<file path="config.mk">
export PLATFORM = asap7
export DESIGN_NAME = arrhythmia_classifier_n
export DESIGN_NICKNAME = d
export VERILOG_FILES = /design/src/rtl/arrhythmia_pkg.sv /design/src/rtl/arrhythmia_classifier_n_sat_counter.sv /design/src/rtl/arrhythmia_classifier_n.sv
export SDC_FILE = /design/constraint.sdc
export NUM_CORES = 1
export LEC_CHECK = 0
export BUFFER_PORTS_ARGS = -buffer_cell BUFx2_ASAP7_75t_R
export CAP_MARGIN = 20
export CELL_PAD_IN_SITES_DETAIL_PLACEMENT = 0
export CELL_PAD_IN_SITES_GLOBAL_PLACEMENT = 2
export CORE_MARGIN = 1
export CORE_UTILIZATION = 39
export CORNER = TC
export DETAILED_ROUTE_END_ITERATION = 16
export PLACE_DENSITY = 0.89
export SYNTH_ARGS = -nofsm -noshare
export SYNTH_HDL_FRONTEND = slang
export SYNTH_HIERARCHICAL = 1
export SYNTH_MINIMUM_KEEP_SIZE = 0
export SYNTH_SLANG_ARGS = --single-unit
</file>
<file path="constraint.sdc">
# times in ps, capacitances in fF
create_clock -name clk -period 565 [get_ports clk]
set_clock_uncertainty 5 [all_clocks]
set_input_delay 28.25 -clock clk [delete_from_list [all_inputs] [get_ports clk]]
set_output_delay 28.25 -clock clk [all_outputs]
set_load 2 [all_outputs]
</file>
<file path="src/rtl/arrhythmia_pkg.sv">
// Shared encodings, FSM states and default thresholds for the RR-interval classifier.
package arrhythmia_pkg;

  typedef enum logic [1:0] {
    TYPE_TACHY    = 2'b00,
    TYPE_NORMAL   = 2'b01,
    TYPE_BRADY    = 2'b10,
    TYPE_ARTIFACT = 2'b11
  } type_e;

  typedef enum logic [1:0] {
    ST_FIRST,
    ST_TRACK,
    ST_ASYS
  } state_e;

  localparam int DEF_RR_W      = 12;
  localparam int DEF_CNT_W     = 16;
  localparam int DEF_TACHY_MS  = 600;
  localparam int DEF_BRADY_MS  = 1000;
  localparam int DEF_MIN_RR_MS = 200;
  localparam int DEF_IRREG_MS  = 160;
  localparam int DEF_RUN_LEN   = 4;
  localparam int DEF_ASYS_MS   = 3000;

endpackage

</file>
<file path="src/rtl/arrhythmia_classifier_n_sat_counter.sv">
// Saturating up-counter: holds at all-ones instead of wrapping.
module sat_counter #(
  parameter int W = 16
) (
  input  logic         clk,
  input  logic         rst,
  input  logic         inc,
  output logic [W-1:0] count
);

  // NOTE: registers are written with <= so every flop samples pre-edge values, avoiding sim/synth races.
  always_ff @(posedge clk) begin
    if (rst)
      count <= '0;
    else if (inc && count != '1)
      count <= count + 1'b1;
  end

endmodule

</file>
<file path="src/rtl/arrhythmia_classifier_n.sv">
// Beat classifier: thresholds RR intervals, tracks irregularity, abnormal runs and asystole.
module arrhythmia_classifier_n
  import arrhythmia_pkg::*;
#(
  parameter int RR_W      = DEF_RR_W,
  parameter int CNT_W     = DEF_CNT_W,
  parameter int TACHY_MS  = DEF_TACHY_MS,
  parameter int BRADY_MS  = DEF_BRADY_MS,
  parameter int MIN_RR_MS = DEF_MIN_RR_MS,
  parameter int IRREG_MS  = DEF_IRREG_MS,
  parameter int RUN_LEN   = DEF_RUN_LEN,
  parameter int ASYS_MS   = DEF_ASYS_MS
) (
  input  logic             clk,
  input  logic             rst,
  input  logic             ms_tick,
  input  logic [RR_W-1:0]  rr_interval_ms,
  input  logic             new_rr_pulse,
  input  logic             alarm_clr,
  output logic             result_valid,
  output logic [1:0]       type_code,
  output logic             tachy_flag,
  output logic             normal_flag,
  output logic             brady_flag,
  output logic             irregular_flag,
  output logic             run_alarm,
  output logic             asystole_flag,
  output logic [CNT_W-1:0] total_beats,
  output logic [CNT_W-1:0] tachy_count,
  output logic [CNT_W-1:0] normal_count,
  output logic [CNT_W-1:0] brady_count,
  output logic [CNT_W-1:0] artifact_count,
  output logic [CNT_W-1:0] irregular_count
);

  localparam int SIL_W = RR_W + 1;
  localparam int RUN_W = $clog2(RUN_LEN + 1);

  localparam logic [RR_W-1:0]  MIN_T   = RR_W'(MIN_RR_MS);
  localparam logic [RR_W-1:0]  TACHY_T = RR_W'(TACHY_MS);
  localparam logic [RR_W-1:0]  BRADY_T = RR_W'(BRADY_MS);
  localparam logic [RR_W-1:0]  IRREG_T = RR_W'(IRREG_MS);
  localparam logic [SIL_W-1:0] ASYS_T  = SIL_W'(ASYS_MS);
  localparam logic [RUN_W-1:0] RUN_T   = RUN_W'(RUN_LEN);

  state_e           state;
  logic [RR_W-1:0]  prev_rr;
  logic [RUN_W-1:0] run_cnt;
  logic [SIL_W-1:0] sil_cnt;

  logic             is_art, is_tachy, is_brady, is_normal;
  logic             beat, art_evt, irreg, abnormal, run_hit, asys_hit;
  logic [RR_W-1:0]  rr_diff;
  logic [RUN_W-1:0] run_nxt;
  logic [SIL_W-1:0] sil_nxt;

  // NOTE: every always_comb output gets a default first so no path can infer a latch.
  always_comb begin
    is_art    = rr_interval_ms < MIN_T;
    is_tachy  = !is_art && (rr_interval_ms < TACHY_T);
    is_brady  = !is_art && (rr_interval_ms > BRADY_T);
    is_normal = !is_art && !is_tachy && !is_brady;
    beat      = new_rr_pulse && !is_art;
    art_evt   = new_rr_pulse && is_art;
    rr_diff   = (rr_interval_ms >= prev_rr) ? rr_interval_ms - prev_rr : prev_rr - rr_interval_ms;
    irreg     = beat && (state == ST_TRACK) && (rr_diff > IRREG_T);
    abnormal  = beat && (is_tachy || is_brady);
    run_nxt   = (run_cnt == RUN_T) ? run_cnt : run_cnt + 1'b1;
    run_hit   = abnormal && (run_nxt == RUN_T);
    sil_nxt   = sil_cnt;
    if (beat)
      sil_nxt = '0;
    else if (ms_tick && sil_cnt != ASYS_T)
      sil_nxt = sil_cnt + 1'b1;
    asys_hit  = (state == ST_TRACK) && !beat && (sil_nxt == ASYS_T);
  end

  always_ff @(posedge clk) begin
    if (rst) begin
      state          <= ST_FIRST;
      result_valid   <= 1'b0;
      type_code      <= TYPE_NORMAL;
      tachy_flag     <= 1'b0;
      normal_flag    <= 1'b1;
      brady_flag     <= 1'b0;
      irregular_flag <= 1'b0;
      run_alarm      <= 1'b0;
      asystole_flag  <= 1'b0;
      prev_rr        <= '0;
      run_cnt        <= '0;
      sil_cnt        <= '0;
    end else begin
      result_valid <= new_rr_pulse;
      sil_cnt      <= sil_nxt;

      if (art_evt)
        type_code <= TYPE_ARTIFACT;

      if (beat) begin
        type_code      <= is_tachy ? TYPE_TACHY : is_brady ? TYPE_BRADY : TYPE_NORMAL;
        tachy_flag     <= is_tachy;
        normal_flag    <= is_normal;
        brady_flag     <= is_brady;
        irregular_flag <= irreg;
        prev_rr        <= rr_interval_ms;
        run_cnt        <= abnormal ? run_nxt : '0;
        case (state)
          ST_FIRST: state <= ST_TRACK;
          ST_ASYS:  state <= ST_FIRST;  // history before the pause is not trusted
          default:  state <= ST_TRACK;
        endcase
      end else if (asys_hit) begin
        state <= ST_ASYS;
      end

      // Setting events take priority over a coincident clear.
      if (run_hit)
        run_alarm <= 1'b1;
      else if (alarm_clr)
        run_alarm <= 1'b0;

      if (asys_hit)
        asystole_flag <= 1'b1;
      else if (alarm_clr)
        asystole_flag <= 1'b0;
    end
  end

  sat_counter #(.W(CNT_W)) u_total (.clk(clk), .rst(rst), .inc(beat),             .count(total_beats));
  sat_counter #(.W(CNT_W)) u_tachy (.clk(clk), .rst(rst), .inc(beat && is_tachy), .count(tachy_count));
  sat_counter #(.W(CNT_W)) u_norm  (.clk(clk), .rst(rst), .inc(beat && is_normal),.count(normal_count));
  sat_counter #(.W(CNT_W)) u_brady (.clk(clk), .rst(rst), .inc(beat && is_brady), .count(brady_count));
  sat_counter #(.W(CNT_W)) u_art   (.clk(clk), .rst(rst), .inc(art_evt),          .count(artifact_count));
  sat_counter #(.W(CNT_W)) u_irreg (.clk(clk), .rst(rst), .inc(irreg),            .count(irregular_count));

endmodule

</file>
Word-level counts from Yosys, hierarchy flattened
Index checks and enable logic that the tools add are counted.
{"block": "op_classes", "magnitude_cmp": 5, "n_eq_ne": 12, "n_reduce_logical": 31, "n_mux": 15, "addsub": 10}
{"operator": "16-bit by 1-bit adder with 16-bit output, second input constant", "n": 6}
{"operator": "16-bit inequality test, second input constant", "n": 6}
{"operator": "13-bit two-way mux", "n": 2}
{"operator": "12-bit subtractor", "n": 2}
{"operator": "1-bit logical AND", "n": 22}
{"operator": "13-bit by 1-bit adder with 13-bit output, second input constant", "n": 1}
{"operator": "13-bit by 12-bit equality test with 1-bit output, second input constant", "n": 1}
{"operator": "13-bit by 12-bit inequality test with 1-bit output, second input constant", "n": 1}
{"operator": "12-bit >= comparator", "n": 1}
{"operator": "12-bit by 10-bit greater-than comparator with 1-bit output, second input constant", "n": 1}
{"operator": "12-bit by 8-bit greater-than comparator with 1-bit output, second input constant", "n": 1}
{"operator": "12-bit by 10-bit less-than comparator with 1-bit output, second input constant", "n": 1}
{"operator": "12-bit by 8-bit less-than comparator with 1-bit output, second input constant", "n": 1}
{"operator": "12-bit two-way mux", "n": 1}
{"operator": "2-bit two-way mux", "n": 6}
{"operator": "2-bit nonzero test", "n": 4}
{"operator": "3-bit equality test, second input constant", "n": 2}
{"operator": "3-bit two-way mux", "n": 2}
{"operator": "1-bit zero test", "n": 4}
{"operator": "1-bit two-way mux", "n": 4}
{"operator": "3-bit by 1-bit adder with 3-bit output, second input constant", "n": 1}
{"operator": "2-bit by 1-bit equality test with 1-bit output, second input constant", "n": 1}
{"operator": "2-bit equality test, second input constant", "n": 1}
{"operator": "1-bit logical OR", "n": 1}
{"block": "word_totals", "output_inout_bits": 105, "ff_bits": 135, "wordCells": 91, "inputBits": 17}

Depth between registers and ports, before layout
Gate-level depths: netlist of run 1.
{"block": "depth", "word_depth": 8, "mapped_depth": 14, "ltp_nobuf": 12}

Hierarchy
The synthesis of run 1 kept the hierarchy.
{"mod": "sat_counter", "n_inst": 6, "cells_per_inst": 95, "seq_area_each_um2": 4.666, "area_per_inst_um2": 13.078}
{"mod": "arrhythmia_classifier_n", "n_inst": 1, "cells_per_inst": 350, "seq_area_each_um2": 11.372, "area_per_inst_um2": 43.171}

Worst setup path after synthesis of run 1
No wires, ideal clock.
{"block": "synth_timing", "path_kind": "register to register", "start": "register prev_rr[6]", "end": "register u_irreg.count[14]", "setup_time_ps": 21.1, "t_required_ps": 538.9, "path_slack_ps": 51.7, "period_less_slack_ps": 513.3, "path_buffers": 1, "stages_incl_launch_ff": 14, "arrival_time_ps": 487.1, "path_cell_list": "DFFHQNx1 XOR2x2 OA211x2 OR4x1 OAI21x1 AND4x1 OR3x1 AO21x1 OA211x2 BUFx3 AND5x1 AND5x1 XNOR2x2 NOR2x1"}
{"block": "synth_between", "elab_chain_len": 5, "word_cells_on_any_way": 7, "classes_between": "2 x add/sub; 2 x order compare; 1 x mux; 2 x reduce/logical"}
{"element": "from (decl)", "line": "arrhythmia_classifier_n.sv:47", "source": "logic [RR_W-1:0] prev_rr;"}
{"element": "from (signal assigned)", "line": "arrhythmia_classifier_n.sv:105", "source": "prev_rr <= rr_interval_ms;"}
{"element": "12-bit subtractor or 12-bit >= comparator (tied branches)", "line": "arrhythmia_classifier_n.sv:65", "source": "rr_diff = (rr_interval_ms >= prev_rr) ? rr_interval_ms - prev_rr : prev_rr - rr_interval_ms;"}
{"element": "12-bit two-way mux (*)", "line": "arrhythmia_classifier_n.sv:65"}
{"element": "12-bit by 8-bit greater-than comparator with 1-bit output (*)", "line": "arrhythmia_classifier_n.sv:66", "source": "irreg = beat && (state == ST_TRACK) && (rr_diff > IRREG_T);"}
{"element": "1-bit logical AND (*)", "line": "arrhythmia_classifier_n.sv:66"}
{"element": "named net irreg", "line": "arrhythmia_classifier_n.sv:52", "source": "logic beat, art_evt, irreg, abnormal, run_hit, asys_hit;"}
{"element": "1-bit logical AND (*)", "line": "arrhythmia_classifier_n_sat_counter.sv:15", "source": "else if (inc && count != '1)"}
{"element": "to (signal assigned)", "line": "arrhythmia_classifier_n_sat_counter.sv:16", "source": "count <= count + 1'b1;"}
{"element": "to (decl)", "line": "arrhythmia_classifier_n_sat_counter.sv:8", "source": "output logic [W-1:0] count"}
Mark *: on every way through the listed nets, which the timed path passes. The rest lies on a longest branch.
A chain may end at the register's enable or synchronous reset.

Final worst setup path of run 1
Ends and elaborated chain as after synthesis.

==> summary.txt, run 1 <==
Post-synth ARST share: 0%
xor and xnor fraction of the mapped netlist area: 13.8%
Fin. Hold Viols: 0
M3 WL post-DR: 1.06 mm
maximum vdd drop: 0.00178 V
htree depth: 4
Max Freq: 1880 MHz
RSZ-0062 raised after global routing: false
post-synthesis adder-cell area fraction: 0.216%
Pint: 588 uW
I/O Pins: 122
Yosys warnings: 38
Ant. Diodes: 0
setup bufs post-CTS: 0
largest family of logic cells by synthesized area: simple AND/OR/NAND/NOR gates
NetSw: 175 uW
# clock sinks: 135
crit path buf inv count: 0
fin. max-slew vios: 0
Die Y: 19.7 um
Post-Layout Cell Count: 1192
via count: 8127
crit-path max FO: 9
M2 layer wirelength in the final routing: 982 um
Tmin final: 532 ps
hold_buf cts: 25
CP cell instances: XOR2x2 > OA211x2 > OR4x1 > OAI21x1 > AND4x1 > OR3x1 > AO21x1 > OA211x2 > AND5x1 > AND5x1 > XNOR2x2 > NOR2x1
CTS tree: built
Distinct cells, synth: 42
Iter 0 DRT Violations: 137
dpl cells: 1135
Arr. time, crit path: 596 ps
max-cap violations: 0
die area: 387 um2
Clock Tree Buf Depth: 2
Final Util: 45.3%
synthesized area: 122 um2
Synth Flop Type: DFFHQNx1
Final period util: 94.2%
CTS buffer count: 17
Mapped Cells: 920
simple-gate share of the synthesized area: 34.0%
Die X: 19.7 um
critical path required time: 628 ps
DRC Markers: 0
switching share of total power: 22.9%
relative slew slack: 53.8%
critical path class: reg -> reg
CTS root buffer: BUFx4
post-DR vias/cell: 6.82
clock slew at reported path FFs: 16 ps
Core Footprint: 309 um2
LEAKAGE: 0.130 uW
Least-Margin Pin Slew: 148 ps
synthesized area per cell: 0.132 um2
grt ovf: 0
HPWL after detailed placement: 1.74 mm
most frequent cells in the layout: 147 x BUFx2, 135 x DFFHQNx1, 116 x INVx1
commonest non-fill, non-tap cell in the layout: BUFx2
power per cell area: 5450 nW/um2
Area Overhead vs Synth: 15.1%
delay-heaviest family, CP: simple AND/OR/NAND/NOR gates
Power, Total: 763 uW
post-cts gate resize count: 0
ANT nets after route: 0
GPL Wtd Cong: 0.564
first-pass iteration count of the detailed router: 4
status: finished, final reports clean
Critical Path Max Stage Delay: 64 ps
Clk Latency, worst-skew pair: 86 ps
Crit-path slowest cell: DFFHQNx1
flops & latches, synth: 135
Starting Density: 39.4%
total track usage: 7.37%
crit end category: register
share of layout cells above drive strength 1: 39.6%
number of global-route vias before repair: 7710
worst hold slack: 3.04 ps
HP Class: in -> reg
PortBufs: 121
startpoint types: register
fin nets: 1066
Reg power frac: 38.6%
pin count of the biggest net entering global routing: 47
Routed WL per cell: 1.92 um
Compound-Gate Fraction of Synth Area: 11.8%
Clk pwr share: 49.6%
drt total wl: 2.29 mm
endpoints failing setup: 0
global-route wire length before repair: 3.74 mm
Setup TNS Final: 0 ps
register area share after synthesis: 32.4%
M4 Routed Length: 164 um
syn_nets: 937
Rows: 65
Comb power frac: 11.8%
[cells by family after synthesis]
kind of cell,count (synthesis)
simple gates,397
buf+inv,167
flops,135
compound gates,119
xor+xnor,100
fa+ha+maj,2
[worst min-delay path, cell delays in order]
cell	delay [ps]
BUFx2	15
BUFx2	27
OA211x2	34
[layout make-up]
| class | count | area, um2 |
|---|---|---|
| clock buffer | 30 | 6.84 |
| clock inverter | 2 | 0.219 |
| fill | 1624 | 169 |
| inverter | 123 | 5.48 |
| multi-input combinational | 618 | 72.9 |
| sequential | 135 | 39.4 |
| tap | 130 | 3.79 |
| timing repair buffer | 154 | 11.4 |
[flip-flops by register name, summed over array words and instances, names as in the netlist, 3 cells and up]
| register | count |
|---|---|
| prev_rr | 12 |
| run_cnt | 3 |
| sil_cnt | 13 |
| u_art/count | 16 |
| u_brady/count | 16 |
| u_irreg/count | 16 |
| u_norm/count | 16 |
| u_tachy/count | 16 |
| u_total/count | 16 |
[power by group through the flow]
stage	logic (uW)	clock network [uW]	registers, uW
after floorplan	78.4	0	302
after global placement	87.6	0	304
after detailed placement	87.7	0	304
after CTS	90.7	383	295
after global routing	94.9	393	295
final	90.1	378	295
[synthesized netlist by cell type, types with 23 or more instances]
cell,instances,area share [%]
NOR2x1,83,6.0
OR3x1,32,2.3
NOR2x2,54,6.5
OR4x1,28,2.3
AND4x2,24,2.3
XNOR2x2,30,4.0
OA211x2,27,2.6
INVx1,116,4.2
AND3x1,34,2.4
AOI21x1,23,2.2
BUFx2,24,1.4
DFFHQNx1,135,32
XNOR2x1,54,7.8
NAND2x1,23,1.7
AND2x2,29,2.1
AND4x1,23,1.9
[metrics by stage]
step | setup WS (ps) | instance area [um2]
after CTS | 36.6 | 140
after floorplan | 51.7 | 122
after global placement | 39.6 | 131
after global routing | 21.4 | 140
after detailed placement | 36.3 | 131
final | 32.5 | 140
[metal layers]
metal  track usage [%]  share of wire (%)  vias up
M1                   -                  -     3278
M2                17.8                 43     4432
M3                13.8                 46      332
M4                2.12                7.2       85
M5                2.39                3.8        0
M6                   0                  0        0
M7                   0                  0        -
[worst paths after layout]
path	from	to	slack [ps]	depth (start not counted)
worst max-delay path	prev_rr[6]	u_irreg/count[14]	33	12
worst min-delay path	rr_interval_ms[10]	prev_rr[10]	3	3
worst max register to register	prev_rr[6]	u_irreg/count[14]	33	12
worst min register to register	normal_flag	normal_flag	47	1
Note: power is estimated with default switching activity, not from simulation.
==> run 2: changes to the inputs <==
- RECOVER_POWER: default -> 100
==> summary.txt, run 2 (synthesized netlist as in run 1, its figures left out) <==
status: finished, violations left
failing checks: slew limit
Reg2Reg Launch Point: prev_rr[6]
Setup TNS Final: 0 ps (unchanged)
GPL Wtd Cong: 0.564 (unchanged)
Fin. Hold Viols: 0 (unchanged)
critical path required time: 624 ps (-4 ps)
endpoints failing setup: 0 (unchanged)
M3 usage: 13.8% (unchanged)
Final period util: 94.8% (+0.55 points)
CTS buffer count: 17 (unchanged)
Top Usage Layer GRT: M2
Max Freq: 1870 MHz (-0.58%)
Reg power frac: 38.7% (about the same)
Rows: 65 (unchanged)
share of layout cells above drive strength 1: 37.4% (-2.3 points)
Ant. Diodes: 0 (unchanged)
CTS root buffer: BUFx4
maximum vdd drop: 0.00178 V (+0.11%)
Die Y: 19.7 um (unchanged)
power per cell area: 5460 nW/um2 (+0.22%)
relative slew slack: -1.01% (-55 points)
Power, Total: 762 uW (-0.12%)
max-cap violations: 0 (unchanged)
Clk pwr share: 49.6% (about the same)
dpl cells: 1135 (unchanged)
Starting Density: 39.4% (unchanged)
Least-Margin Pin Slew: 323 ps (+176 ps)
Arr. time, crit path: 594 ps (about the same)
Clk Latency, worst-skew pair: 86 ps (about the same)
Die X: 19.7 um (unchanged)
pin count of the biggest net entering global routing: 47 (unchanged)
Critical Path Max Stage Delay: 64 ps (about the same)
RSZ-0062 raised after global routing: false
grt ovf: 0 (unchanged)
Routed WL per cell: 1.92 um (unchanged)
Comb power frac: 11.7% (about the same)
crit path buf inv count: 0 (unchanged)
fin nets: 1066 (unchanged)
via count: 8186 (+0.73%)
Filler cells: 1628 (+0.25%)
switching share of total power: 22.9% (-0.037 points)
global-route wire length before repair: 3.74 mm (unchanged)
DRC Markers: 0 (unchanged)
crit-path max FO: 9 (unchanged)
die area: 387 um2 (unchanged)
NetSw: 175 uW (-0.28%)
M4 usage in global routing: 2.12% (unchanged)
ANT nets after route: 0 (unchanged)
post-DR vias/cell: 6.87 (+0.73%)
startpoint types: register
I/O Pins: 122 (unchanged)
CP startpoint: prev_rr[6]
Crit-path slowest cell: DFFHQNx1
htree depth: 4 (unchanged)
CTS tree: built
drt total wl: 2.29 mm (unchanged)
Iter 0 DRT Violations: 138 (+0.73%)
total track usage: 7.37% (unchanged)
Core Footprint: 309 um2 (unchanged)
HPWL after detailed placement: 1.74 mm (unchanged)
PortBufs: 121 (unchanged)
# clock sinks: 135 (unchanged)
CP cell instances: XOR2x2 > OA211x2 > OR4x1 > OAI21x1 > AND4x1 > OR3x1 > AO21x1 > OA211x2 > AND5x1 > AND5x1 > XNOR2x2 > NOR2x1
commonest non-fill, non-tap cell in the layout: BUFx2
setup bufs post-CTS: 0 (unchanged)
fin. max-slew vios: 42 (+42)
LEAKAGE: 0.128 uW (-1.0%)
M2 Usage GRT: 17.8% (unchanged)
Area Overhead vs Synth: 14.7%
most frequent cells in the layout: 150 x BUFx2, 135 x DFFHQNx1, 122 x INVx1
Hold Path Origin: rr_interval_ms[10]
Tmin final: 536 ps (+3.09 ps)
number of global-route vias before repair: 7710 (unchanged)
delay-heaviest family, CP: simple AND/OR/NAND/NOR gates
HP Class: in -> reg
crit end category: register
critical path class: reg -> reg
worst hold slack: 3.31 ps (+0.266 ps)
Post-Layout Cell Count: 1192 (unchanged)
clock slew at reported path FFs: 16 ps (about the same)
Pint: 588 uW (about the same)
Clock Tree Buf Depth: 2 (unchanged)
first-pass iteration count of the detailed router: 4 (unchanged)
run 2: layout make-up:
type	instances	area, um2	area share [%]
multi-input cells	618	72.5	52.0
repair buffers	154	11.4	8.15
inverters	123	5.39	3.87
clock buffers	30	6.84	4.90
well taps	130	3.79	2.72
flip-flops and latches	135	39.4	28.2
clock inverters	2	0.219	0.157
run 2: stage by stage:
stage               worst slack [ps]  util [%]  cell area [um2]
global route                    18.8      45.2              140
CTS                             36.6      45.3              140
global placement                39.6      42.4              131
finish                          29.4      45.2              140
floorplan                       51.7         -              122
detailed placement              36.3      42.4              131
run 2: metal layers:
| metal | up-vias | wire (um) | part of all wire (%) |
|---|---|---|---|
| M7 | - | 0 | 0 |
| M6 | 0 | 0 | 0 |
| M5 | 0 | 87 | 3.8 |
| M4 | 87 | 160 | 7.0 |
| M3 | 347 | 1060 | 46 |
| M2 | 4476 | 985 | 43 |
| M1 | 3276 | - | - |
run 2: final timing paths:
path                  endpoint  slack (ps)  depth (start not counted)
min reg2reg        normal_flag          47                          1
min                prev_rr[10]           3                          3
max          u_irreg/count[14]          29                         12
max reg2reg  u_irreg/count[14]          29                         12
run 2: repair_timing:
item	in CTS	in global routing
endpoints found under the hold margin	17	0
hold buffers	25	0
resized for setup	0	0
run 2: power groups by stage:
stage	Combinational (uW)	Sequential (uW)	Clock (uW)
2_1_floorplan	78.4	302	0
3_3_place_gp	87.6	304	0
3_5_place_dp	87.7	304	0
4_1_cts	90.7	295	383
5_1_grt	94.4	295	393
6_report	89.4	295	378
run 2: worst register-to-register path, stage by stage (launching register included):
cell and delay (ps):
DFFHQNx1 64, XOR2x2 43, OA211x2 44, OR4x1 43
OAI21x1 38, AND4x1 47, OR3x1 22, AO21x1 18
OA211x2 42, AND5x1 55, AND5x1 46, XNOR2x2 38
NOR2x1 10
==> run 3: changes to the inputs <==
- CELL_PAD_IN_SITES_DETAIL_PLACEMENT: 0 -> default
- CELL_PAD_IN_SITES_GLOBAL_PLACEMENT: 2 -> default
- CORE_UTILIZATION: 39 -> 30
- PLACE_DENSITY: 0.89 -> 0.55
==> summary.txt, run 3 (synthesized netlist as in run 1, its figures left out) <==
Crit path top cell by count: OA211x2
post-cts gate resize count: 0 (unchanged)
Die X: 22.1 um (+13%)
# clock sinks: 135 (unchanged)
Power, Total: 704 uW (-7.6%)
fin nets: 1076 (+0.94%)
LEAKAGE: 0.126 uW (-1.3%)
Clock Tree Buf Depth: 2 (unchanged)
CP cell instances: OA211x2 > OA211x2 > OR4x1 > OAI21x1 > AND4x1 > OR3x1 > AO21x1 > OA211x2 > BUFx2 > AND3x1 > AND4x1 > XNOR2x2 > NOR2x1
Clk Latency, worst-skew pair: 90 ps (+4 ps)
drt total wl: 2.44 mm (+6.5%)
RSZ-0062 raised after global routing: false
Max Freq: 1880 MHz (+0.69%)
commonest non-fill, non-tap cell in the layout: BUFx2
clock slew at reported path FFs: 16 ps (about the same)
Core Footprint: 401 um2 (+30%)
die area: 490 um2 (+27%)
htree depth: 4 (unchanged)
HP Class: in -> reg
Die Y: 22.1 um (+13%)
Routed WL per cell: 2.00 um (+4.2%)
power per cell area: 5050 nW/um2 (-7.6%)
GPL Wtd Cong: 0.551 (-2.4%)
share of layout cells above drive strength 1: 37.9% (+0.53 points)
HPWL after detailed placement: 1.82 mm (+4.4%)
Rows: 74 (+14%)
Setup TNS Final: 0 ps (unchanged)
crit-path max FO: 8 (-1)
DRC Markers: 0 (unchanged)
endpoints failing setup: 0 (unchanged)
most frequent cells in the layout: 164 x BUFx2, 135 x DFFHQNx1, 122 x INVx1
Final period util: 94.1% (-0.65 points)
status: finished, final reports clean
pin count of the biggest net entering global routing: 52 (+11%)
first-pass iteration count of the detailed router: 3 (-1)
PortBufs: 121 (unchanged)
critical path required time: 630 ps (+7 ps)
max-cap violations: 0 (unchanged)
global-route wire length before repair: 3.91 mm (+4.7%)
Least-Margin Pin Slew: 172 ps (-151 ps)
maximum vdd drop: 0.00205 V (+15%)
Iter 0 DRT Violations: 172 (+25%)
CTS tree: built
Area Overhead vs Synth: 14.6% (about the same)
Fin. Hold Viols: 0 (unchanged)
dpl cells: 1151 (+1.4%)
number of global-route vias before repair: 7704 (-0.078%)
startpoint types: register
Finished Cell Area: 139 um2 (about the same)
fin. max-slew vios: 0 (-100%)
post-DR vias/cell: 6.69 (-2.5%)
Post-Layout Cell Count: 1219 (+2.3%)
via count: 8161 (-0.31%)
critical path class: reg -> reg
Final Util: 34.7% (-10 points)
grt ovf: 0 (unchanged)
Arr. time, crit path: 597 ps (+3 ps)
Ant. Diodes: 0 (unchanged)
Crit-path slowest cell: DFFHQNx1
crit end category: register
Critical Path Max Stage Delay: 75 ps (+11 ps)
DP Area: 131 um2 (+0.27%)
I/O Pins: 122 (unchanged)
relative slew slack: 46.2% (+47 points)
total track usage: 6.33% (-1.0 points)
ANT nets after route: 0 (unchanged)
Starting Density: 30.3% (-9.1 points)
CTS buffer count: 17 (unchanged)
CTS root buffer: BUFx4
Tmin final: 532 ps (-3.69 ps)
-- run 3: area by class of cell --
cell class | instances | area (um2)
fillers | 1937 | 262
multi-input cells | 618 | 72.6
flip-flops and latches | 135 | 39.4
repair buffers | 164 | 12.1
clock buffers | 29 | 5.54
inverters | 123 | 5.39
well taps | 148 | 4.32
clock inverters | 2 | 0.190
-- run 3: worst max-delay path, delay by kind of cell (launching register included) --
kind            cells  cell delay [ps]
compound gates      5              172
flops               1               75
simple gates        6              191
buf+inv             1               31
xor+xnor            1               37
-- run 3: per-layer routing --
metal	GRT usage, %	up-vias	routed length [um]
M2	14.5	4492	1050
M3	11.7	301	1150
M4	2.95	81	165
M7	0	-	0
M5	1.96	2	75
M6	0	0	0
M1	-	3285	-
-- run 3: stage by stage --
step | hold slack (ps) | setup WS (ps)
after CTS | 0.0691 | 37.8
after global placement | 47.6 | 42.8
after floorplan | 30.3 | 51.7
after detailed placement | 48.1 | 37.5
final | 9.57 | 33.1
after global routing | 0.265 | 17.7
-- run 3: report_power, final --
group | switching [uW] | total, uW | internal (uW) | leakage [uW]
clock network | 117 | 319 | 201 | 0.00836
registers | 5.77 | 295 | 289 | 0.0297
logic | 48.8 | 90.4 | 41.5 | 0.0884
-- run 3: path summary, 6_finish.rpt --
| path | to | start | cells after the start | slack (ps) |
|---|---|---|---|---|
| worst max register to register | u_irreg/count[9] | prev_rr[4] | 13 | 33 |
| worst max-delay path | u_irreg/count[9] | prev_rr[4] | 13 | 33 |
| worst min-delay path | prev_rr[7] | rr_interval_ms[7] | 4 | 10 |
| worst min register to register | type_code[1] | type_code[1] | 1 | 48 |
-- run 3: timing repair --
action / 4_1_cts / 5_1_grt
setup buffers: 0 / 0
endpoints found under the hold margin: 42 / 3
hold buffers: 34 / 3
